`src/rtl/lebug_pkg.sv`:
```
`default_nettype none
// +----------------------------------------------------------------------+
// | lebug_pkg : shared lane type and packing geometry for trace_packer    |
// | Rev 1.0                                                               |
// +----------------------------------------------------------------------+
package lebug_pkg;

   localparam int N          = 8;
   localparam int DATA_WIDTH = 32;
   localparam int M          = 2;
   localparam int BEATS      = N / M;

   typedef logic [DATA_WIDTH-1:0] lane_t;

   function automatic int cnt_width(input int beats);
      return (beats > 1) ? $clog2(beats) : 1;
   endfunction

endpackage
`default_nettype wire

```
`src/rtl/trace_packer.sv`:
```
`default_nettype none
// +----------------------------------------------------------------------+
// | trace_packer : packs M-lane trace beats into N-lane enqueue vectors   |
// | Rev 1.0                                                               |
// +----------------------------------------------------------------------+
module trace_packer
   import lebug_pkg::*;
#(
   parameter int N          = lebug_pkg::N,
   parameter int DATA_WIDTH = lebug_pkg::DATA_WIDTH,
   parameter int M          = lebug_pkg::M
) (
   input  logic                           clk,
   input  logic                           reset_n,
   input  logic                           valid_in,
   input  logic                           eof_in,
   input  logic                           tracing,
   input  logic [M-1:0][DATA_WIDTH-1:0]   data_in,
   output logic                           enqueue,
   output logic                           eof_out,
   output logic [N-1:0][DATA_WIDTH-1:0]   vector_out,
   output logic [15:0]                    frame_count
);

   localparam int               c_BEATS     = N / M;
   localparam int               c_CW        = cnt_width(c_BEATS);
   localparam logic [c_CW-1:0]  c_LAST_BEAT = c_CW'(c_BEATS - 1);

   generate
      if ((M < 1) || (M > N) || ((N % M) != 0)) begin : g_param_check
         $error("trace_packer: N must be a non-zero multiple of M");
      end
   endgenerate

   logic [c_CW-1:0]                 r_cnt;
   logic [N-1:0][DATA_WIDTH-1:0]    r_shadow;
   logic                            r_tracing_q;
   logic                            r_enqueue;
   logic                            r_eof;
   logic [N-1:0][DATA_WIDTH-1:0]    r_vector;
   logic [15:0]                     r_frame_count;

   logic                            w_accept;
   logic                            w_close;
   logic                            w_flush;
   logic [N-1:0][DATA_WIDTH-1:0]    w_merged;

   assign w_accept = valid_in & tracing;
   assign w_close  = w_accept & ((r_cnt == c_LAST_BEAT) | eof_in);
   // A falling tracing edge can never coincide with an accepted beat.
   assign w_flush  = r_tracing_q & ~tracing & (r_cnt != '0);

   always_comb begin
      w_merged = r_shadow;
      for (int j = 0; j < M; j++) begin
         w_merged[int'(r_cnt) * M + j] = data_in[j];
      end
   end

   always_ff @(posedge clk or negedge reset_n) begin
      if (!reset_n) begin
         r_cnt         <= '0;
         r_shadow      <= '0;
         r_tracing_q   <= 1'b0;
         r_enqueue     <= 1'b0;
         r_eof         <= 1'b0;
         r_vector      <= '0;
         r_frame_count <= '0;
      end else begin
         r_tracing_q <= tracing;
         r_enqueue   <= w_close | w_flush;
         if (w_close) begin
            r_vector <= w_merged;
            r_eof    <= eof_in;
            r_cnt    <= '0;
            r_shadow <= '0;
            if (eof_in) begin
               r_frame_count <= r_frame_count + 16'd1;
            end
         end else if (w_flush) begin
            r_vector      <= r_shadow;
            r_eof         <= 1'b1;
            r_cnt         <= '0;
            r_shadow      <= '0;
            r_frame_count <= r_frame_count + 16'd1;
         end else if (w_accept) begin
            r_shadow <= w_merged;
            r_cnt    <= r_cnt + 1'b1;
         end
      end
   end

   assign enqueue     = r_enqueue;
   assign eof_out     = r_eof;
   assign vector_out  = r_vector;
   assign frame_count = r_frame_count;

endmodule
`default_nettype wire

```
`config.mk`:
```
export PLATFORM = ihp-sg13g2
export DESIGN_NAME = trace_packer
export DESIGN_NICKNAME = d
export VERILOG_FILES = /design/src/rtl/lebug_pkg.sv /design/src/rtl/trace_packer.sv
export SDC_FILE = /design/constraint.sdc
export NUM_CORES = 1
export LEC_CHECK = 0
export ABC_AREA = 1
export BUFFER_PORTS_ARGS = -buffer_cell sg13g2_buf_2
export CAP_MARGIN = 20
export CELL_PAD_IN_SITES_DETAIL_PLACEMENT = 1
export CELL_PAD_IN_SITES_GLOBAL_PLACEMENT = 1
export CORE_MARGIN = 18
export CORE_UTILIZATION = 26
export CTS_CLUSTER_SIZE = 6
export DETAILED_ROUTE_END_ITERATION = 6
export PLACE_DENSITY_LB_ADDON = 0.25
export SYNTH_ARGS = -nofsm -noshare
export SYNTH_HDL_FRONTEND = slang
export SYNTH_SLANG_ARGS = --single-unit
```
`constraint.sdc`:
```
create_clock -name clk -period 3.75 [get_ports clk]
set_input_delay 0.1875 -clock clk [delete_from_list [all_inputs] [get_ports clk]]
set_output_delay 0.1875 -clock clk [all_outputs]
set_load 0.005 [all_outputs]
```
==> results of run 1 <==
-- registers in the layout (all words and copies together) (netlist names) --
name / flops
vector_out: 256
r_cnt: 2
frame_count: 16
eof_out: 1
r_tracing_q: 1
r_shadow: 256
enqueue: 1
-- power groups by stage --
| stage | sequential (mW) | combinational [mW] | clock (mW) |
|---|---|---|---|
| final | 11.5 | 4.58 | 6.41 |
| after global routing | 11.7 | 5.23 | 6.70 |
| after CTS | 11.5 | 4.72 | 6.46 |
| after detailed placement | 11.6 | 4.68 | 0 |
| after global placement | 11.6 | 4.66 | 0 |
| after floorplan | 11.2 | 2.35 | 0 |
-- per-layer routing --
layer,global-route usage (%),up-vias,share of wire [%]
Metal4,0.0379,2,0.90
Metal2,18.7,10600,50
Metal1,-,11400,-
Metal3,14.6,148,49
Metal5,0,-,0.037
-- worst min path at each step --
| stage | cells past startpoint | end | start |
|---|---|---|---|
| finish | 5 | r_shadow[35]$_DFFE_PN0P_ | data_in[35] |
| global route | 5 | r_shadow[39]$_DFFE_PN0P_ | data_in[39] |
| CTS | 5 | r_shadow[23]$_DFFE_PN0P_ | data_in[23] |
| detailed placement | 1 | frame_count[15]$_DFFE_PN0P_ | frame_count[15]$_DFFE_PN0P_ |
| global placement | 1 | frame_count[15]$_DFFE_PN0P_ | frame_count[15]$_DFFE_PN0P_ |
| floorplan | 0 | r_tracing_q$_DFF_PN0_ | tracing |
-- worst register-to-register path, delay by kind of cell (launching register included) --
kind | cells | stage delay, ps
DFF | 1 | 210
and+or+nand+nor | 4 | 370
AOI/OAI and AO/OA | 1 | 90
buffers and inverters | 6 | 1400
-- per-stage QoR --
stage | hold WS, ps | total power [mW] | std cells | setup WS [ps] | cell area, um2
6_report | 118 | 22.5 | 3596 | 1400 | 55200
5_1_grt | 42.4 | 23.6 | 3595 | 1210 | 55200
4_1_cts | 42.5 | 22.7 | 3595 | 1430 | 55200
3_5_place_dp | 278 | 16.3 | 3480 | 1370 | 50100
3_3_place_gp | 281 | 16.2 | 3480 | 1440 | 50100
2_1_floorplan | 220 | 13.5 | 2965 | 2270 | 45800
-- cell families after synthesis --
group | Yosys count
AND/OR/NAND/NOR | 860
AO/OA/AOI/OAI | 857
buffers and inverters | 705
flip-flops | 533
XOR/XNOR | 10
-- layout by cell type, fill, tap and decap left out --
| master | instances |
|---|---|
| and3_1 | 1 |
| nand3_1 | 5 |
| nand2_1 | 578 |
| a22oi_1 | 25 |
| inv_1 | 489 |
| nor3_2 | 3 |
| nor3_1 | 26 |
| nor2b_1 | 3 |
| dlygate4sd3_1 | 1 |
| nor2_2 | 1 |
| antennanp | 1 |
| nand2_2 | 3 |
| xor2_1 | 3 |
| a221oi_1 | 176 |
| xnor2_1 | 7 |
| buf_1 | 379 |
| buf_16 | 113 |
| a21oi_1 | 139 |
| nor2_1 | 238 |
| buf_2 | 353 |
| nand4_1 | 2 |
| dfrbpq_1 | 533 |
| a21o_1 | 26 |
| o21ai_1 | 491 |
-- final cells by class --
cell class / instances / area share, %
multi-input cells: 1727 / 27.8
diodes: 1 / 0.00985
clock buffers: 113 / 9.28
inverters: 488 / 4.81
flip-flops and latches: 533 / 47.3
clock inverters: 1 / 0.00985
repair buffers: 733 / 10.8
==> results.json, run 1 <==
{
  "status": "finished with violations",
  "violations": "fanout limit",
  "synth_top_area_share_pct": 57.0,
  "dr_wl_metal4_mm": 1.20,
  "routedWlPerCell_um": 37.2,
  "drv_fanout": 2,
  "numCtsBuffers": 106,
  "ys_seq_elements": 533,
  "clockPowerShare_pct": 28.5,
  "drt_iter0_markers": 1086,
  "synth_flop_cell": "dfrbpq_1",
  "synth_comb_area_leader": "compound AO/OA/AOI/OAI gates",
  "grtUsageTotal_pct": 8.25,
  "required_ps": 3950,
  "routabilityCongestion": 0.507,
  "crit_path_max_incr_delay_ps": 360,
  "path_class": "input port to flop",
  "drtPass1Iterations": 5,
  "vias_per_cell": 6.16,
  "worst_pin_slew_ps": 391,
  "synth.largest_area_cell": "dfrbpq_1",
  "r2r_end": "vector_out[140]$_DFFE_PN0P_",
  "grt_max_degree": 17,
  "grt_pass1_wl_mm": 195,
  "coreArea_um2": 174000,
  "taps": 0,
  "worstHoldPathType": "input port to flop",
  "wl_metal2_mm": 67.2,
  "drive_gt1_share_pct": 13.2,
  "p_comb_share_pct": 20.4,
  "io_buffers": 342,
  "cts_root_buf": "buf_16",
  "path_clk_slew_ps": 20,
  "reg2reg_from": "r_cnt[1]$_DFFE_PN0P_",
  "power.density_nw_per_um2": 407,
  "cpLargestDelayFamily": "buffers and inverters",
  "reg2regPathDepth": 11,
  "cts_setup_buffers": 0,
  "syn_avg_cell_area_um2": 15.5,
  "maxSlewHeadroom_pct": 84.4,
  "ioPinCount": 343,
  "synth.mux.area_fraction_pct": 0,
  "wl_mm": 134,
  "rows": 110,
  "dp_hpwl_mm": 105,
  "p_int_mw": 16.8,
  "syn-num-nets": 3034,
  "drcViolationCount": 0,
  "leakage_nw": 7460,
  "dieArea_um2": 208000,
  "min_period_ps": 2350,
  "synth_xor_area_share_pct": 0.317,
  "path_depth": 13,
  "ctsResizeCount": 0,
  "yosys.area_share.simple_pct": 13.9,
  "skew_ps": 12.1,
  "area_growth_pct": 20.6,
  "crit_top_cell": "buf_1",
  "path_buf_inv": 9,
  "p_sw_share_pct": 25.4,
  "min_period_over_period_pct": 62.6,
  "yosysSeqAreaShare_pct": 57.0,
  "utilization_pct": 31.7,
  "p_sw_mw": 5.71,
  "synthTopCellsByCount": "nand2_1 (578), dfrbpq_1 (533), o21ai_1 (491), inv_1 (488), nor2_1 (238)",
  "antenna_found_initial": 1,
  "power_frac_seq_pct": 51.1,
  "vias": 22200,
  "cts_tree": "done",
  "ys_types": 23,
  "synth.area.top_cells": "dfrbpq_1 (57%), o21ai_1 (9.7%), nand2_1 (9.2%)",
  "initial_core_util_pct": 26.3,
  "crit_end": "vector_out[140]$_DFFE_PN0P_",
  "yosysWarningCount": 1,
  "cp_slowest_cell": "dlygate4sd3_1",
  "cts_buffer_depth": 3,
  "r2r_slack_ps": 1510,
  "cts_hold_buffers": 1,
  "finalNetCount": 3658,
  "ff_latch_area_um2": 26100,
  "cp-startpoint": "tracing",
  "die-height_um": 456,
  "maxCapViolations": 0,
  "synth_area_um2": 45800,
  "grt_pass1_vias": 24500,
  "fmax_ghz": 0.426,
  "ir_drop_mv": 5.90,
  "ant_nets": 0,
  "rsz0062_at_grt": "no",
  "synth_compound_area_share_pct": 19.4,
  "htree_levels": 4,
  "synth.most_common_cell": "nand2_1",
  "setup_violations": 0,
  "clk_latency_ps": 350,
  "worst-path-max-fanout": 8,
  "cts.sinks": 533,
  "fp.dieW_um": 456,
  "wl_metal3_mm": 65.4,
  "hold_viol": 0,
  "crit_path_start_kind": "input port",
  "fillers": 12500,
  "final_max_slew_viol_count": 0,
  "grt_overflow": 0,
  "setup_tns_ps": 0,
  "syn_inst": 2965,
  "multiInputGateArea_um2": 15400,
  "worstSetupEndpointType": "flop",
  "crit_arrival_ps": 2550,
  "cp_cell_sequence": "dlygate4sd3_1, buf_2, nand2_1, inv_1, nand2_1, buf_1, buf_1, buf_1, buf_1, buf_1, buf_1, nor2_1, a221oi_1"
}
Power figures use the tool's default switching activity.
==> run 2: changes to the inputs <==
==> constraint.sdc (replaced) <==
create_clock -name clk -period 2.4 [get_ports clk]
set_input_delay 0.12 -clock clk [delete_from_list [all_inputs] [get_ports clk]]
set_output_delay 0.12 -clock clk [all_outputs]
set_load 0.005 [all_outputs]
==> run 2 against run 1 <==
Power increased by 57%; via count decreased by 0.32%; clock-buffer cell count unchanged; worst setup slack got worse by 960 ps; first-iteration DRC count decreased by 17%; largest cell class unchanged; clock power increased by 56%; hold slack got worse by 29 ps; the flow still finishes with violations (fanout limit).
==> results.json, run 2 (same netlist as run 1, synthesis figures left out) <==
{
  "grtUsageTotal_pct": 8.30,
  "taps": 0,
  "final_common_cell": "nand2_1",
  "antenna_cells": 0,
  "final_max_slew_viol_count": 0,
  "cts.sinks": 533,
  "whs_ps": 88.9,
  "maxSlewHeadroom_pct": 84.2,
  "skew_ps": 12.0,
  "fmax_ghz": 0.512,
  "placed_area_um2": 50600,
  "die-height_um": 456,
  "drive_gt1_share_pct": 14.0,
  "drt_iter0_markers": 902,
  "crit_path_start_kind": "input port",
  "worstHoldPathType": "input port to flop",
  "violations": "fanout limit",
  "crit_top_cell": "nand2_1",
  "drcViolationCount": 0,
  "antenna_found_initial": 3,
  "path_clk_slew_ps": 20,
  "cp_slowest_cell": "dlygate4sd3_1",
  "path_buf_inv": 3,
  "vias": 22100,
  "rsz0062_at_grt": "no",
  "finalNetCount": 3724,
  "mostFrequentLayoutCells": "nand2_1 (578), dfrbpq_1 (533), o21ai_1 (491)",
  "area_growth_pct": 22.5,
  "ctsResizeCount": 0,
  "fillers": 12400,
  "drv_fanout": 1,
  "ant_nets": 0,
  "path_class": "input port to flop",
  "cts_tree": "done",
  "routedWlPerCell_um": 36.8,
  "min_period_ps": 1950,
  "maxCapViolations": 0,
  "worst_pin_slew_ps": 396,
  "drtPass1Iterations": 4,
  "status": "finished with violations",
  "coreArea_um2": 174000,
  "htree_levels": 4,
  "fin_area_um2": 56100,
  "ir_drop_mv": 6.46,
  "leakage_nw": 7420,
  "dp_hpwl_mm": 107,
  "vias_per_cell": 6.03,
  "fp.dieW_um": 456,
  "setup_tns_ps": 0,
  "crit_path_max_incr_delay_ps": 340,
  "cp_cell_sequence": "dlygate4sd3_1, buf_2, nand2_1, inv_1, nand2_1, nand2_2, nand2_1, nor3_2, nand3_1, nor3_2, nand3_1, xnor2_1",
  "grt_overflow": 0,
  "power.density_nw_per_um2": 628,
  "cpLargestDelayFamily": "simple AND/OR/NAND/NOR gates",
  "ioPinCount": 343,
  "pre_cts_ws_ps": 430,
  "dieArea_um2": 208000,
  "required_ps": 2630,
  "hold_viol": 0,
  "cts_buffer_depth": 3,
  "finalWorstSetupSlack_ps": 447,
  "crit_arrival_ps": 2180,
  "worstSetupEndpointType": "flop",
  "worst-path-max-fanout": 6,
  "grt_max_degree": 17,
  "rows": 110,
  "setup_violations": 0,
  "routabilityCongestion": 0.510,
  "clk_latency_ps": 360,
  "wl_mm": 135,
  "io_buffers": 342,
  "grt_pass1_vias": 24500,
  "numCtsBuffers": 106,
  "cts_root_buf": "buf_16",
  "grt_pass1_wl_mm": 196,
  "initial_core_util_pct": 26.3,
  "min_period_over_period_pct": 81.4
}
==> run 2: where the power goes <==
group / internal, mW / switching (mW)
clock network: 6.82 / 3.19
logic: 2.96 / 4.33
registers: 16.5 / 1.42
total: 26.3 / 8.93
==> run 2: what timing repair did <==
action / in CTS / in global routing
setup buffers: 0 / 0
hold buffers: 17 / 5
hold endpoints to repair: 29 / 5
==> run 2: metal layers <==
metal | wire length [um] | up-vias | GRT usage, %
Metal5 | 0 | - | 0
Metal4 | 631 | 0 | 0.0259
Metal3 | 64300 | 115 | 14.4
Metal2 | 69800 | 10500 | 19.1
Metal1 | - | 11500 | -
==> run 2: cell type report <==
cell class	count	area, um2	area share, %
Sequential cell	533	26100	46.5
Inverter	488	2660	4.73
Timing Repair Buffer	799	6840	12.2
Clock inverter	1	5.44	0.00970
Clock buffer	113	5130	9.14
Multi-Input combinational cell	1727	15400	27.4
==> run 2: worst paths after layout <==
path	startpoint	to	slack [ps]	depth (start not counted)
min in group asynchronous	reset_n	vector_out[236]$_DFFE_PN0P_	260	2
hold reg to reg	frame_count[15]$_DFFE_PN0P_	frame_count[15]$_DFFE_PN0P_	280	1
max in group asynchronous	reset_n	r_shadow[201]$_DFFE_PN0P_	1440	5
hold / removal	data_in[42]	vector_out[42]$_DFFE_PN0P_	90	5
setup / recovery	tracing	frame_count[15]$_DFFE_PN0P_	450	12
setup reg to reg	r_cnt[1]$_DFFE_PN0P_	frame_count[15]$_DFFE_PN0P_	510	10
==> run 2: worst min-delay path: cells and delay by family <==
kind	cells	cell delay [ps]
compound gates	2	100
buf+inv	1	80
simple gates	2	100
==> run 2: metrics by stage <==
stage | instances | util, % | total power [mW]
2_1_floorplan | 2965 | - | 21.1
3_3_place_gp | 3525 | 29.0 | 25.4
3_5_place_dp | 3525 | 29.0 | 25.5
4_1_cts | 3656 | 32.1 | 35.6
5_1_grt | 3661 | 32.2 | 37.0
6_report | 3661 | 32.2 | 35.2
==> run 3: changes to the inputs <==
==> constraint.sdc (replaced) <==
create_clock -name clk -period 1.75 [get_ports clk]
set_input_delay 0.0875 -clock clk [delete_from_list [all_inputs] [get_ports clk]]
set_output_delay 0.0875 -clock clk [all_outputs]
set_load 0.005 [all_outputs]
==> run 3 against run 2 <==
The run still ends with fanout limit unresolved; utilization up 0.44 points; first-iteration DRC count is 12% higher; register-to-register slack got worse by 350 ps; via count grew 1.9%; clock power grew 37%; critical endpoint unchanged.
==> results.json, run 3 (same netlist as run 1, synthesis figures left out) <==
{
  "status": "finished with violations",
  "violations": "fanout limit",
  "power_mw": 48.5,
  "reg2regPathDepth": 9,
  "die-height_um": 456,
  "ir_drop_mv": 40.3,
  "grt_pass1_wl_mm": 195,
  "final_max_slew_viol_count": 0,
  "cts_buffer_depth": 3,
  "crit_top_cell": "nand2_2",
  "grt_max_degree": 17,
  "leakage_nw": 7380,
  "required_ps": 1980,
  "utilization_pct": 32.6,
  "crit_path_max_incr_delay_ps": 340,
  "whs_ps": 73.1,
  "numCtsBuffers": 106,
  "r2r_end": "r_shadow[51]$_DFFE_PN0P_",
  "cts_tree": "done",
  "dieArea_um2": 208000,
  "worst_pin_slew_ps": 365,
  "clk_latency_ps": 360,
  "cp_slowest_cell": "dlygate4sd3_1",
  "r2r_slack_ps": 160,
  "cts.sinks": 533,
  "vias_per_cell": 6.07,
  "taps": 0,
  "final_common_cell": "nand2_1",
  "min_period_over_period_pct": 90.8,
  "dp_hpwl_mm": 106,
  "final_cells": 3706,
  "antenna_cells": 0,
  "cts_root_buf": "buf_16",
  "hold_viol": 0,
  "fmax_ghz": 0.629,
  "pre_cts_ws_ps": -51.5,
  "worst-path-max-fanout": 6,
  "coreArea_um2": 174000,
  "path_class": "input port to flop",
  "area_growth_pct": 24.2,
  "maxCapViolations": 0,
  "drt_iter0_markers": 1008,
  "finalWorstSetupSlack_ps": 161,
  "antenna_found_initial": 1,
  "cp-startpoint": "tracing",
  "drive_gt1_share_pct": 15.2,
  "worstHoldPathType": "input port to flop",
  "grt_pass1_vias": 24700,
  "drtPass1Iterations": 5,
  "maxSlewHeadroom_pct": 85.5,
  "wl_mm": 135,
  "skew_ps": 9.95,
  "power.density_nw_per_um2": 852,
  "drcViolationCount": 0,
  "hold_path_end": "r_shadow[8]$_DFFE_PN0P_",
  "grt_overflow": 0,
  "routedWlPerCell_um": 36.4,
  "crit_path_start_kind": "input port",
  "reg2reg_from": "r_cnt[1]$_DFFE_PN0P_",
  "io_buffers": 342,
  "ant_nets": 0,
  "rsz0062_at_grt": "no",
  "hold_depth": 5,
  "mostFrequentLayoutCells": "nand2_1 (576), dfrbpq_1 (533), o21ai_1 (491)",
  "grtUsageTotal_pct": 8.28,
  "htree_levels": 4,
  "fp.dieW_um": 456,
  "min_period_ps": 1590,
  "finalNetCount": 3769,
  "drv_fanout": 1,
  "routabilityCongestion": 0.507,
  "hold_start": "data_in[8]",
  "worstSetupEndpointType": "flop",
  "path_clk_slew_ps": 20,
  "rows": 110,
  "placedCellCount": 3552,
  "ioPinCount": 343,
  "vias": 22500,
  "crit_arrival_ps": 1820,
  "setup_violations": 0,
  "cp_cell_sequence": "dlygate4sd3_1, buf_2, nand2_2, inv_1, nand2_1, nand2_2, nand2_2, nor3_2, nand3_1, nor3_2, nand3_1, xnor2_1",
  "initial_core_util_pct": 26.3
}
## run 3: cell count changes in the layout (fill, tap and decap cells not counted), sizes merged
cell | before | now
dlygate4sd3 | 22 | 38
buf | 890 | 919
## run 3: area by class of cell
class                      count  area (um2)
timing repair buffer         844        7600
clock buffer                 113        5130
inverter                     488        2660
fill                       12400      118000
sequential                   533       26100
clock inverter                 1        5.44
multi-input combinational   1727       15400
## run 3: how the worst max path moves through the flow
stage / endpoint / slack [ps]
4_1_cts: frame_count[15]$_DFFE_PN0P_ / 3
3_5_place_dp: frame_count[15]$_DFFE_PN0P_ / -50
2_1_floorplan: frame_count[15]$_DFFE_PN0P_ / 270
6_report: frame_count[15]$_DFFE_PN0P_ / 160
3_3_place_gp: frame_count[15]$_DFFE_PN0P_ / -20
5_1_grt: vector_out[72]$_DFFE_PN0P_ / 1
## run 3: stage by stage
stage / cell area, um2 / TNS [ps]
2_1_floorplan: 45800 / 0
3_3_place_gp: 51100 / -25.2
3_5_place_dp: 51100 / -64.4
4_1_cts: 56800 / 0
5_1_grt: 56900 / 0
6_report: 56900 / 0
## run 3: repair_timing
item	4_1_cts	5_1_grt
hold buffers	37	1
setup buffers	0	2
endpoints found under the hold margin	77	2
gates resized for setup	0	6
setup endpoints to repair	0	128
## run 3: where the power goes
part	total (mW)	switching, mW	internal (mW)
Sequential	24.6	1.94	22.6
Combinational	10.2	5.97	4.20
Clock	13.7	4.37	9.35
Total	48.5	12.3	36.2
## run 3: routing by layer
layer | track usage (%) | vias to the layer above | routed length, um
Metal1 | - | 11600 | -
Metal2 | 19.0 | 10700 | 69200
Metal3 | 14.5 | 159 | 64700
Metal4 | 0.0319 | 0 | 1110
Metal5 | 0 | - | 0
## run 3: critical path: cells and delay by family
family	cells	cell delay (ps)
simple gates	8	1080
xor+xnor	1	110
buf+inv	3	530
